$ cat src/rtl/fetch_stage.sv
// Instruction-fetch stage: owns the PC, issues imem requests, applies stalls and
// redirects, and holds the IF/ID register feeding decode.
module fetch_stage #(
  parameter logic [31:0] RESET_PC = 32'h0000_0000,
  parameter int unsigned PC_STEP  = 4
) (
  input  logic        clk,
  input  logic        rst_n,
  input  logic        pc_write,
  input  logic        if_id_write,
  input  logic        branch_taken,
  input  logic [31:0] branch_target,
  input  logic        jump_taken,
  input  logic [31:0] jump_target,
  output logic [31:0] imem_addr,
  output logic        imem_req,
  input  logic [31:0] imem_rdata,
  input  logic        imem_ready,
  output logic [31:0] NPC_IF_out,
  output logic [31:0] instruction_out,
  output logic        valid_out,
  output logic [31:0] pc_out
);

  logic [31:0] pc_q, pc_d;
  logic [31:0] npc_q, npc_d;
  logic [31:0] instr_q, instr_d;
  logic        valid_q, valid_d;

  logic        redirect;
  logic        fire;
  logic        stall;
  logic [31:0] target;
  logic [31:0] pc_inc;

  assign redirect = jump_taken | branch_taken;
  assign target   = (jump_taken ? jump_target : branch_target) & 32'hFFFF_FFFC;
  assign stall    = ~pc_write | ~if_id_write;
  assign fire     = imem_ready & pc_write & if_id_write & ~redirect;
  assign pc_inc   = pc_q + 32'(PC_STEP);

  always_comb begin
    pc_d    = pc_q;
    npc_d   = npc_q;
    instr_d = instr_q;
    valid_d = valid_q;
    if (redirect) begin
      pc_d    = target;
      npc_d   = '0;
      instr_d = '0;
      valid_d = 1'b0;
    end else if (fire) begin
      pc_d    = pc_inc;
      npc_d   = pc_inc;
      instr_d = imem_rdata;
      valid_d = 1'b1;
    end else if (!stall) begin
      // Memory bubble: PC waits, decode receives a NOP.
      npc_d   = '0;
      instr_d = '0;
      valid_d = 1'b0;
    end
  end

  always_ff @(posedge clk or negedge rst_n) begin
    if (!rst_n) begin
      pc_q    <= RESET_PC;
      npc_q   <= '0;
      instr_q <= '0;
      valid_q <= 1'b0;
    end else begin
      pc_q    <= pc_d;
      npc_q   <= npc_d;
      instr_q <= instr_d;
      valid_q <= valid_d;
    end
  end

  // Request is held low only while reset is asserted.
  assign imem_req        = rst_n;
  assign imem_addr       = pc_q;
  assign pc_out          = pc_q;
  assign NPC_IF_out      = npc_q;
  assign instruction_out = instr_q;
  assign valid_out       = valid_q;

endmodule

$ cat config.mk
export PLATFORM = asap7
export DESIGN_NAME = fetch_stage
export DESIGN_NICKNAME = d
export VERILOG_FILES = /design/src/rtl/fetch_stage.sv
export SDC_FILE = /design/constraint.sdc
export NUM_CORES = 1
export LEC_CHECK = 0
export ABC_AREA = 1
export BUFFER_PORTS_ARGS = -buffer_cell BUFx4_ASAP7_75t_R
export CAP_MARGIN = 20
export CORE_AREA = 1 1 17.9 18.1
export CORNER = WC
export DETAILED_ROUTE_END_ITERATION = 8
export DIE_AREA = 0 0 18.9 19.1
export GPL_TIMING_DRIVEN = 0
export PLACE_DENSITY_LB_ADDON = 0.15
export SLEW_MARGIN = 10
export SYNTH_ARGS = -nofsm -noshare
export SYNTH_HDL_FRONTEND = slang
export SYNTH_SLANG_ARGS = --single-unit
$ cat constraint.sdc
# times in ps, capacitances in fF
create_clock -name clk -period 1080 [get_ports clk]
set_clock_uncertainty 20 [all_clocks]
set_input_delay 0 -clock clk [delete_from_list [all_inputs] [get_ports clk]]
set_output_delay 0 -clock clk [all_outputs]
set_load 1 [all_outputs]
# Word-level counts from Yosys, hierarchy flattened
# Cells that the tools add are included.
dict set report word_totals {
  mem_bits_rw 0
  elab_cells 26
  out_inout_bits 130
  romBits 0
  ff_bits 97
  latchBits 0
  n_memories 0
}
dict set report op_classes {
  magnitude_cmp 0
  n_shift 0
  muxes 11
  multipliers 0
  n_bitwise 8
  n_div 0
  eq_ne 1
  add_sub_neg 1
  reduce_logical 1
}
# op n
set op_table {}
lappend op_table {{two-way mux 32 bit} 8}
lappend op_table {{adder 32 x 3 -> 32 bit, second input constant} 1}
lappend op_table {{AND 1 bit} 3}
lappend op_table {{two-way mux 1 bit} 3}
lappend op_table {{!= test 3 bit, second input constant} 1}
lappend op_table {{inverter 1 bit} 3}
lappend op_table {{bitwise OR 1 bit} 2}
lappend op_table {{nonzero test 2 bit} 1}

# Logic depth before layout (Yosys ltp)
# Gate-level depths: netlist of the first run.
dict set report depth {
  ltp_word 5
  mapped_depth 8
  mapped_depth_nobuf 7
}

# Least setup slack after synthesis of the first run
# No wires, ideal clock.
dict set report synth_path {
  kind {reg2reg}
  startpoint {register pc_q[2] (netlist: imem_addr[2])}
  endpoint {register npc_q[11] (netlist: NPC_IF_out[11])}
  arrival_ps 359.2
  n_path_buf 0
  path_stages_with_launch 7
  synth_period_minus_slack_ps 420.7
  required_ps 1018.5
  setup_time_ps 41.5
  slack_ps 659.3
  cell_sequence {DFFASRHQNx1 -> NOR2x2 -> NAND2x2 -> NOR2x2 -> NAND2x1 -> XOR2x2 -> OAI22x1}
}
dict set report synth_between {
  elab_chain_len 3
}
# item line
set synth_rtl {}
lappend synth_rtl {{from (decl)} 25} ;# logic [31:0] pc_q, pc_d;
lappend synth_rtl {{from (signal assigned)} 72} ;# pc_q <= pc_d;
lappend synth_rtl {{adder 32 x 3 -> 32 bit} 40} ;# assign pc_inc = pc_q + 32'(PC_STEP);
lappend synth_rtl {{two-way mux 32 bit} 52} ;# end else if (fire) begin
lappend synth_rtl {{two-way mux 32 bit} 47} ;# if (redirect) begin
lappend synth_rtl {{to (signal assigned)} 73} ;# npc_q <= npc_d;
lappend synth_rtl {{to (decl)} 26} ;# logic [31:0] npc_q, npc_d;
# Every way passes these cells.
# A chain may end at the register's enable or synchronous reset.

# Worst setup path after layout of the first run
dict set report layout_path {
  startpoint {register pc_q[2] (netlist: imem_addr[2])}
  endpoint {register pc_q[31] (netlist: imem_addr[31])}
}
dict set report layout_between {
  elab_chain_len 3
}
# item line
set layout_rtl {}
lappend layout_rtl {{adder 32 x 3 -> 32 bit} 40}
lappend layout_rtl {{two-way mux 32 bit} 52}
lappend layout_rtl {{two-way mux 32 bit} 47}
# Every way passes these cells. The select of a mux whose other input is x is not followed.

==> results of run 1 <==
==> logic make-up after synthesis <==
kind of cell | share of synthesized area
other cells | 0.00104
flops | 0.421
compound gates | 0.239
buf+inv | 0.149
simple gates | 0.170
xor+xnor | 0.0192
==> cell usage after synthesis (6+ instances only) <==
cell         count  area share
AND3x1           6      0.0063
NAND2x2          7       0.012
BUFx2           95       0.083
OAI21x1         41       0.057
XOR2x2          10       0.019
NOR2x1          45       0.047
AO32x1          35       0.049
AND2x2          13       0.014
DFFASRHQNx1     93        0.42
AOI22x1         17       0.030
AO21x1          12       0.013
NAND3x1         14       0.027
INVx1          102       0.053
NAND2x1         45       0.047
OAI22x1         13       0.023
OA21x2          16       0.020
BUFx3           10       0.010
AOI21x1          9       0.013
AOI221x1        11       0.027
==> routing by layer <==
metal	track usage	vias to the layer above	part of all wire
M1	-	3035	-
M2	0.182	4238	0.38
M3	0.181	396	0.50
M4	0.0368	116	0.083
M5	0.0228	0	0.037
M6	0	0	0
M7	0	-	0
==> layout by cell type, fill, tap and decap left out, types with 4 or more instances in the layout <==
master	synthesis	routed
AND2x2	13	13
AND3x1	6	6
AO21x1	12	12
AO22x1	5	5
AO32x1	35	35
AOI21x1	9	9
AOI221x1	11	11
AOI22x1	17	17
BUFx2	95	353
BUFx3	10	10
BUFx4	0	230
DFFASRHQNx1	93	93
INVx1	102	102
INVx2	4	4
NAND2x1	45	45
NAND2x2	7	7
NAND3x1	14	14
NOR2x1	45	45
NOR2x2	5	5
OA21x2	16	16
OAI21x1	41	41
OAI22x1	13	13
TIEHIx1	1	93
TIELOx1	1	6
XOR2x2	10	10
==> tightest hold or removal path: stages <==
cell	delay [ps]
BUFx2	23
BUFx4	37
AOI221x1	20
BUFx2	29
AOI22x1	13
BUFx2	29
==> where the power goes <==
group | switching [µW] | internal [µW]
clock | 30.4 | 19.6
combinational | 31.3 | 41.5
sequential | 4.63 | 55.1
total | 66.3 | 116
==> worst paths after layout <==
kind	startpoint	endpoint	slack, ps	cells after the start
worst max-delay path	imem_addr[2]	imem_addr[31]	569	8
worst min-delay path	jump_target[10]	imem_addr[10]	4	6
worst max register to register	imem_addr[2]	imem_addr[31]	569	8
worst min register to register	NPC_IF_out[18]	NPC_IF_out[18]	61	1
max in group asynchronous	rst_n	instruction_out[14]	823	8
min in group asynchronous	rst_n	NPC_IF_out[20]	20	6
==> registers in the layout, summed over array words and instances, names as in the netlist <==
name,flops
instruction_out,32
valid_out,1
imem_addr,30
NPC_IF_out,30
==> final cells by class <==
class                           count  area [µm²]  share of cell area
Buffer                            105        7.80              0.0575
Clock buffer                       11        1.30             0.00956
Clock inverter                      5       0.700             0.00515
Inverter                          106        4.69              0.0346
Multi-Input combinational cell    311        35.9               0.264
Sequential cell                    93        35.3               0.260
Tap cell                          126        3.67              0.0271
Tie cell                           99        4.33              0.0319
Timing Repair Buffer              482        42.1               0.310
==> stage by stage <==
stage	area, µm²	std cells	power [µW]	worst slack (ps)
after floorplan	88.0	714	93.9	659
after global placement	114	1062	121	599
after detailed placement	115	1064	122	601
after CTS	133	1300	183	574
after global routing	136	1338	191	558
final	136	1338	184	569
==> what timing repair did <==
item	4_1_cts	5_1_grt
setup buffers	0	0
hold buffers	220	38
hold endpoints to repair	156	16
setup endpoints to repair	0	0
==> flow_summary.yaml, run 1 <==
status:
  outcome: "finished clean"
die:
  dieArea_um2: 361
  die_h_um: 19.1
  core_region_area_um2: 287
  ioPinCount: 233
  start_util: 0.292
  die_w_um: 18.9
  num_rows: 63
route:
  vias_per_cell: 5.82
  wl_m2_um: 986
  vias: 7785
  m3_length_um: 1300
  wl_m4_um: 215
  postRouteWirelength_um: 2600
  first_iter_violations: 125
  ant_nets: 0
  drt_pass1_iterations: 3
  route.detailed.drc: 0
  wire_per_inst_um: 1.94
grt:
  grt-ovfl-total: 0
  grt_max_degree: 38
  grt_pass1_wl_um: 3900
  grt_pass1_vias: 7356
  grt_usage: 0.0867
setup_path:
  critPathMaxStageDelay_ps: 138
  cpMaxStageDelayCell: "DFFASRHQNx1"
  worstSetupPathType: "flop to flop"
  critical_path_required_ps: 1137
  crit_arrival_ps: 568
  cp_top_family: "simple AND/OR/NAND/NOR gates"
  cp_max_fo: 6
  path_cells: "NOR2x2 > NAND2x2 > NOR2x2 > NAND2x2 > NOR2x2 > AND2x2 > OAI21x1 > BUFx2"
  critPathLaunchType: "flop"
  worstPathBufferInverterCount: 1
  critPathMostFrequentCell: "NOR2x2"
  end_kind: "flop"
timing:
  whs_ps: 3.65
  min_period_ps: 511
  slew_headroom: 0.381
  slew_violations: 0
  finalSetupViolCount: 0
  fin_crit_sh: 0.473
  tns_ps: 0
  rsz0062_at_grt: "false"
  finalHoldViolCount: 0
  max_freq_mhz: 1960
  worst_pin_slew_ps: 198
clock_tree:
  clk_path_buf_depth: 2
  cts.sinks: 93
  cts.reportedPaths.clkPinSlew_ps: 47
  cts_made_buffers: 9
  root_buffer: "BUFx4"
  post_cts_resize_count: 0
  cts_tree: "built"
  insertion_delay_ps: 98
  htreeDepth: 3
min_path:
  hold_class: "input pin to flop"
final_layout:
  drive_above_1_share: 0.545
  nets: 1310
  nFillCells: 1614
  utilization: 0.474
  diodes: 0
  area_growth_syn_to_layout_pct: 62.1
power:
  powerDensity_mw_per_mm2: 1360
  ir_drop_v: 0.000600
  power_leakage_uw: 1.65
placement:
  port_buffers: 222
  gp_congestion: 0.560
  hpwl_um: 1960
synthesis:
  yosys_warnings: 1
  synth.ff_latch_count: 93
  syn_area_um2: 83.7
  seq_area_frac_synth: 0.421
  ys_types: 29
  syn_inst: 617
  synthArstFlopShare: 1.00
  synthFlopType: "DFFASRHQNx1"
  syn_area_per_cell_um2: 0.136
job:
  cap_violations: 0
Power figures use the tool's default switching activity.
==> inputs of run 2 (changes only) <==
Settings changed: ABC_AREA 1 to 0, CORE_AREA 1 1 17.9 18.1 to 1 1 17.3 17.5, DIE_AREA 0 0 18.9 19.1 to 0 0 18.3 18.5.
Clock period 1080 ps to 515 ps, I/O delays scaled along.
==> run 2 against run 1 <==
Compared with the run above:
- critical path type unchanged
- critical path depth fell by 1
- power rose by 91%
- global-route usage rose by 0.66 points
- maximum frequency fell by 7.3%
- combinational power rose by 81%
- register-to-register slack got worse by 610 ps
- final cell count fell by 3.8%
- the flow now finishes with violations (setup timing)
- count of clock-buffer cells in the layout did not move
- sequential power rose by 110%
- sequential share of layout area rose by 1.2 points
==> flow_summary.yaml, run 2 <==
status:
  outcome: "finished with violations"
  violations: "setup timing"
clock_tree:
  htreeDepth: 3
  root_buffer: "BUFx4"
  cts.reportedPaths.clkPinSlew_ps: 44
  cts_made_buffers: 9
  clk_path_buf_depth: 2
  cts_tree: "built"
  insertion_delay_ps: 98
  cts.sinks: 93
synthesis:
  synthArstFlopShare: 1.00
  synthFlopType: "DFFASRHQNx1"
  synth.ff_latch_count: 93
  yosysMostFrequentCell: "BUFx2"
  seq_area_frac_synth: 0.448
  syn_area_um2: 78.6
  synth_top_cell_area_share: 0.448
  yosys-top-cells-area: "DFFASRHQNx1, BUFx2, AO32x1, INVx1, AO21x1"
  ys_types: 39
  syn_area_per_cell_um2: 0.135
  syn_inst: 582
  synth_top_area_cell: "DFFASRHQNx1"
  yosys_warnings: 1
  synth_common_cells: "BUFx2, INVx1, DFFASRHQNx1"
timing:
  whs_ps: 3.54
  fin_crit_sh: 1.07
  tns_ps: -297
  finalSetupViolCount: 21
  finalHoldViolCount: 0
  min_period_ps: 551
  rsz0062_at_grt: "true"
  slew_violations: 0
  max_freq_mhz: 1810
  worst_pin_slew_ps: 166
  slew_headroom: 0.481
  setup_slack_ps: -36.0
placement:
  gp_congestion: 0.550
  hpwl_um: 1920
  port_buffers: 221
power:
  ir_drop_v: 0.000918
  power_leakage_uw: 1.64
  powerDensity_mw_per_mm2: 2710
final_layout:
  layout_commonest_cell: "BUFx2"
  largest_reg_flops: 32
  drive_above_1_share: 0.591
  nFillCells: 1439
  diodes: 0
  final_cell_mix: "BUFx2, BUFx4, INVx1"
  nets: 1265
  area_growth_syn_to_layout_pct: 65.0
route:
  postRouteWirelength_um: 2650
  drt_pass1_iterations: 4
  route.detailed.drc: 0
  wire_per_inst_um: 2.06
  vias: 7893
  vias_per_cell: 6.13
  ant_nets: 0
  first_iter_violations: 166
die:
  ioPinCount: 233
  core_region_area_um2: 263
  start_util: 0.299
  dieArea_um2: 339
  die_w_um: 18.3
  die_h_um: 18.5
  num_rows: 60
setup_path:
  critPathLaunchType: "flop"
  critPathMaxStageDelay_ps: 116
  cp_max_fo: 6
  critical_path_required_ps: 595
  worstSetupPathType: "flop to flop"
  end_kind: "flop"
  critPathMostFrequentCell: "OR5x2"
  crit_arrival_ps: 631
  path_cells: "OR5x2 > BUFx3 > OR5x2 > NOR2x1 > XNOR2x2 > AO32x1 > BUFx2"
  cpMaxStageDelayCell: "DFFASRHQNx1"
grt:
  use_m4: 0.0319
  grt_usage: 0.0933
  grt_most_used_layer: "M2"
  grt_pass1_wl_um: 3960
  grt_max_degree: 39
  grt_pass1_vias: 7469
  grt-ovfl-total: 0
  m3_usage: 0.184
  m2_usage: 0.207
job:
  cap_violations: 0
min_path:
  hold_class: "input pin to flop"
[run 2: critical path, delay by kind of cell (launching register included)]
kind	cells	cell delay [ps]
DFF	1	116
xor gates and xnor gates	1	61
AOI/OAI and AO/OA	1	48
buffers and inverters	2	73
and+or+nand+nor	3	235
[run 2: routing by layer]
metal | part of all wire | routed length, µm
M2 | 0.39 | 1040
M3 | 0.47 | 1260
M4 | 0.083 | 221
M5 | 0.050 | 133
M6 | 0 | 0
M7 | 0 | 0
[run 2: repair_timing]
item | CTS | global route
hold endpoints to repair | 158 | 19
setup buffers | 22 | 3
cloned | 0 | 0
setup endpoints to repair | 35 | 32
hold buffers | 211 | 27
pin swaps | 17 | 24
resized for setup | 8 | 13
[run 2: metrics by stage]
step                total power (µW)  setup slack [ps]  cells  utilization  cell area [µm²]
detailed placement               234             -68.9   1022        0.416              110
global placement                 232             -68.8   1020        0.414              109
floorplan                        180             -29.0    679            -             82.9
global route                     365             -38.0   1287        0.493              130
finish                           351             -36.0   1287        0.493              130
CTS                              351             -23.6   1263        0.485              128
[run 2: layout make-up]
class                      count  area (µm²)  area share
buffer                       123        9.14      0.0704
clock buffer                  11        1.17     0.00899
clock inverter                 5       0.423     0.00326
inverter                      96        4.21      0.0325
multi-input combinational    255        29.1       0.224
sequential                    93        35.3       0.272
tap                          120        3.50      0.0270
tie                           99        4.33      0.0334
timing repair buffer         485        42.6       0.328
[run 2: power breakdown]
part | switching [µW] | total (µW) | internal (µW)
clock network | 59.5 | 94.8 | 35.2
logic | 52.2 | 134 | 80.3
registers | 8.58 | 123 | 114
total | 120 | 351 | 229
[run 2: logic make-up (layout without fill, tap and decap cells)]
group | count (synthesis) | in the layout | synth area share
buffers and inverters | 232 | 720 | 0.181
xor gates and xnor gates | 14 | 14 | 0.0293
and+or+nand+nor | 93 | 93 | 0.113
other | 2 | 99 | 0.00111
DFF | 93 | 93 | 0.448
AOI/OAI and AO/OA | 148 | 148 | 0.227
[run 2: path summary, 6_finish.rpt]
check                          startpoint  depth (start not counted)             endpoint  slack [ps]
setup / recovery             imem_addr[3]                          7       NPC_IF_out[12]         -36
hold / removal             imem_rdata[20]                          5  instruction_out[20]           4
setup reg to reg             imem_addr[3]                          7       NPC_IF_out[12]         -36
max in group asynchronous           rst_n                          8  instruction_out[17]         272
min in group asynchronous           rst_n                          6        imem_addr[11]          16
hold reg to reg            NPC_IF_out[16]                          1       NPC_IF_out[16]          62
==> inputs of run 3 (changes only) <==
Settings changed: CAP_MARGIN 20 to unset, CORE_AREA 1 1 17.3 17.5 to 1 1 14.4 21.2, DIE_AREA 0 0 18.3 18.5 to 0 0 15.4 22.2.
==> run 3 against run 2 <==
Compared with the run above:
- sequential power about the same
- critical endpoint is now NPC_IF_out[29]
- combinational power barely moved
- critical path type unchanged
- critical path depth stayed put
- hold slack worse by 0.58 ps
- wire length grew 4.8%
- register-to-register slack better by 16 ps
- the flow still finishes with violations (setup timing)
- maximum frequency increased by 3.0%
==> flow_summary.yaml, run 3 (same netlist as run 2, synthesis figures left out) <==
status:
  outcome: "finished with violations"
  violations: "setup timing"
setup_path:
  critPathLaunchType: "flop"
  cp_top_family: "simple AND/OR/NAND/NOR gates"
  critical_path_required_ps: 591
  worstPathBufferInverterCount: 2
  cp_max_fo: 8
  end_kind: "flop"
  path_cells: "OR5x2 > OR4x1 > BUFx6f > NOR3x1 > XNOR2x2 > AO32x1 > BUFx2"
  crit_arrival_ps: 611
  cpMaxStageDelayCell: "DFFASRHQNx1"
  critPathMaxStageDelay_ps: 118
  worstSetupPathType: "flop to flop"
final_layout:
  utilization: 0.496
  layout_commonest_cell: "BUFx2"
  largest_reg_flops: 32
  nFillCells: 1527
  drive_above_1_share: 0.597
  diodes: 0
  final_cell_mix: "BUFx2, BUFx4, INVx1"
  nets: 1285
  multi_input_area_um2: 29.1
  seqCellArea_um2: 35.3
  area_growth_syn_to_layout_pct: 68.0
clock_tree:
  cts.sinks: 93
  cts.reportedPaths.clkPinSlew_ps: 44
  cts_tree: "built"
  cts_made_buffers: 9
  clk_path_buf_depth: 2
  root_buffer: "BUFx4"
  insertion_delay_ps: 99
  htreeDepth: 3
power:
  sequentialPowerShare: 0.339
  p_switching_uw: 122
  switching_share: 0.338
  ir_drop_v: 0.00125
  powerDensity_mw_per_mm2: 2730
  p_int_uw: 237
  p_clk_frac: 0.281
  pwr-share-comb: 0.379
  power_leakage_uw: 1.67
  power_uw: 360
route:
  wire_per_inst_um: 2.08
  vias_per_cell: 5.98
  m3_length_um: 1460
  vias: 7988
  wl_m4_um: 205
  ant_nets: 0
  wl_m2_um: 994
  first_iter_violations: 151
  drt_pass1_iterations: 4
  postRouteWirelength_um: 2780
  route.detailed.drc: 0
grt:
  grt_pass1_wl_um: 4120
  grt_usage: 0.0982
  grt-ovfl-total: 0
  grt_max_degree: 35
  grt_pass1_vias: 7598
die:
  dieArea_um2: 342
  start_util: 0.295
  num_rows: 74
  die_h_um: 22.2
  ioPinCount: 233
  core_region_area_um2: 266
  die_w_um: 15.4
timing:
  setup_slack_ps: -20.1
  slew_violations: 0
  finalSetupViolCount: 12
  finalHoldViolCount: 0
  max_freq_mhz: 1870
  slew_headroom: 0.228
  fin_crit_sh: 1.04
  min_period_ps: 535
  worst_pin_slew_ps: 247
  rsz0062_at_grt: "true"
  whs_ps: 2.96
job:
  cap_violations: 0
min_path:
  hold_class: "input pin to flop"
placement:
  port_buffers: 221
  hpwl_um: 2030
  gp_congestion: 0.551
[run 3: area by class of cell]
type                       instances  area share
buffer                           124      0.0697
clock buffer                      12      0.0104
clock inverter                     4     0.00276
inverter                          96      0.0319
multi-input combinational        255       0.220
sequential                        93       0.267
tap                              148      0.0327
tie                               99      0.0328
timing repair buffer             504       0.333
[run 3: worst reg2reg max path, delay by kind of cell, from the launching register on]
family / cells / stage delay (ps)
AO/OA/AOI/OAI: 1 / 47
flip-flops: 1 / 118
XOR/XNOR: 1 / 70
AND/OR/NAND/NOR: 3 / 213
buffers and inverters: 2 / 65
[run 3: path summary, 6_finish.rpt]
path,depth (start not counted),endpoint,from,slack (ps)
setup / recovery,7,NPC_IF_out[29],imem_addr[3],-20
hold / removal,5,NPC_IF_out[30],if_id_write,3
setup reg to reg,7,NPC_IF_out[29],imem_addr[3],-20
hold reg to reg,1,NPC_IF_out[16],NPC_IF_out[16],64
max in group asynchronous,8,NPC_IF_out[21],rst_n,321
min in group asynchronous,8,instruction_out[7],rst_n,28
[run 3: per-stage QoR]
step / std cells / worst slack (ps) / TNS [ps] / instance area, µm²
global route: 1335 / -31.6 / -300 / 132
floorplan: 679 / -29.0 / -203 / 82.9
detailed placement: 1050 / -67.1 / -1293 / 110
global placement: 1048 / -67.2 / -1272 / 110
CTS: 1299 / -17.5 / -113 / 130
finish: 1335 / -20.1 / -132 / 132
[run 3: power groups by stage]
stage | Clock [µW] | Combinational (µW) | Sequential [µW]
after floorplan | 0 | 55.3 | 125
after global placement | 0 | 106 | 127
after detailed placement | 0 | 108 | 127
after CTS | 103 | 133 | 122
after global routing | 108 | 144 | 123
final | 101 | 137 | 122
[run 3: timing repair]
| action | 4_1_cts | 5_1_grt |
|---|---|---|
| endpoints found under the setup margin | 35 | 24 |
| setup buffers | 28 | 1 |
| hold buffers | 217 | 36 |
| endpoints found under the hold margin | 133 | 24 |
| pin swaps | 19 | 7 |
[run 3: metal layers]
layer	vias to the layer above	track usage	share of wire
M1	3018	-	-
M2	4387	0.199	0.36
M5	0	0.0327	0.044
M7	-	0	0
M4	127	0.0268	0.074
M6	0	0	0
M3	456	0.217	0.52
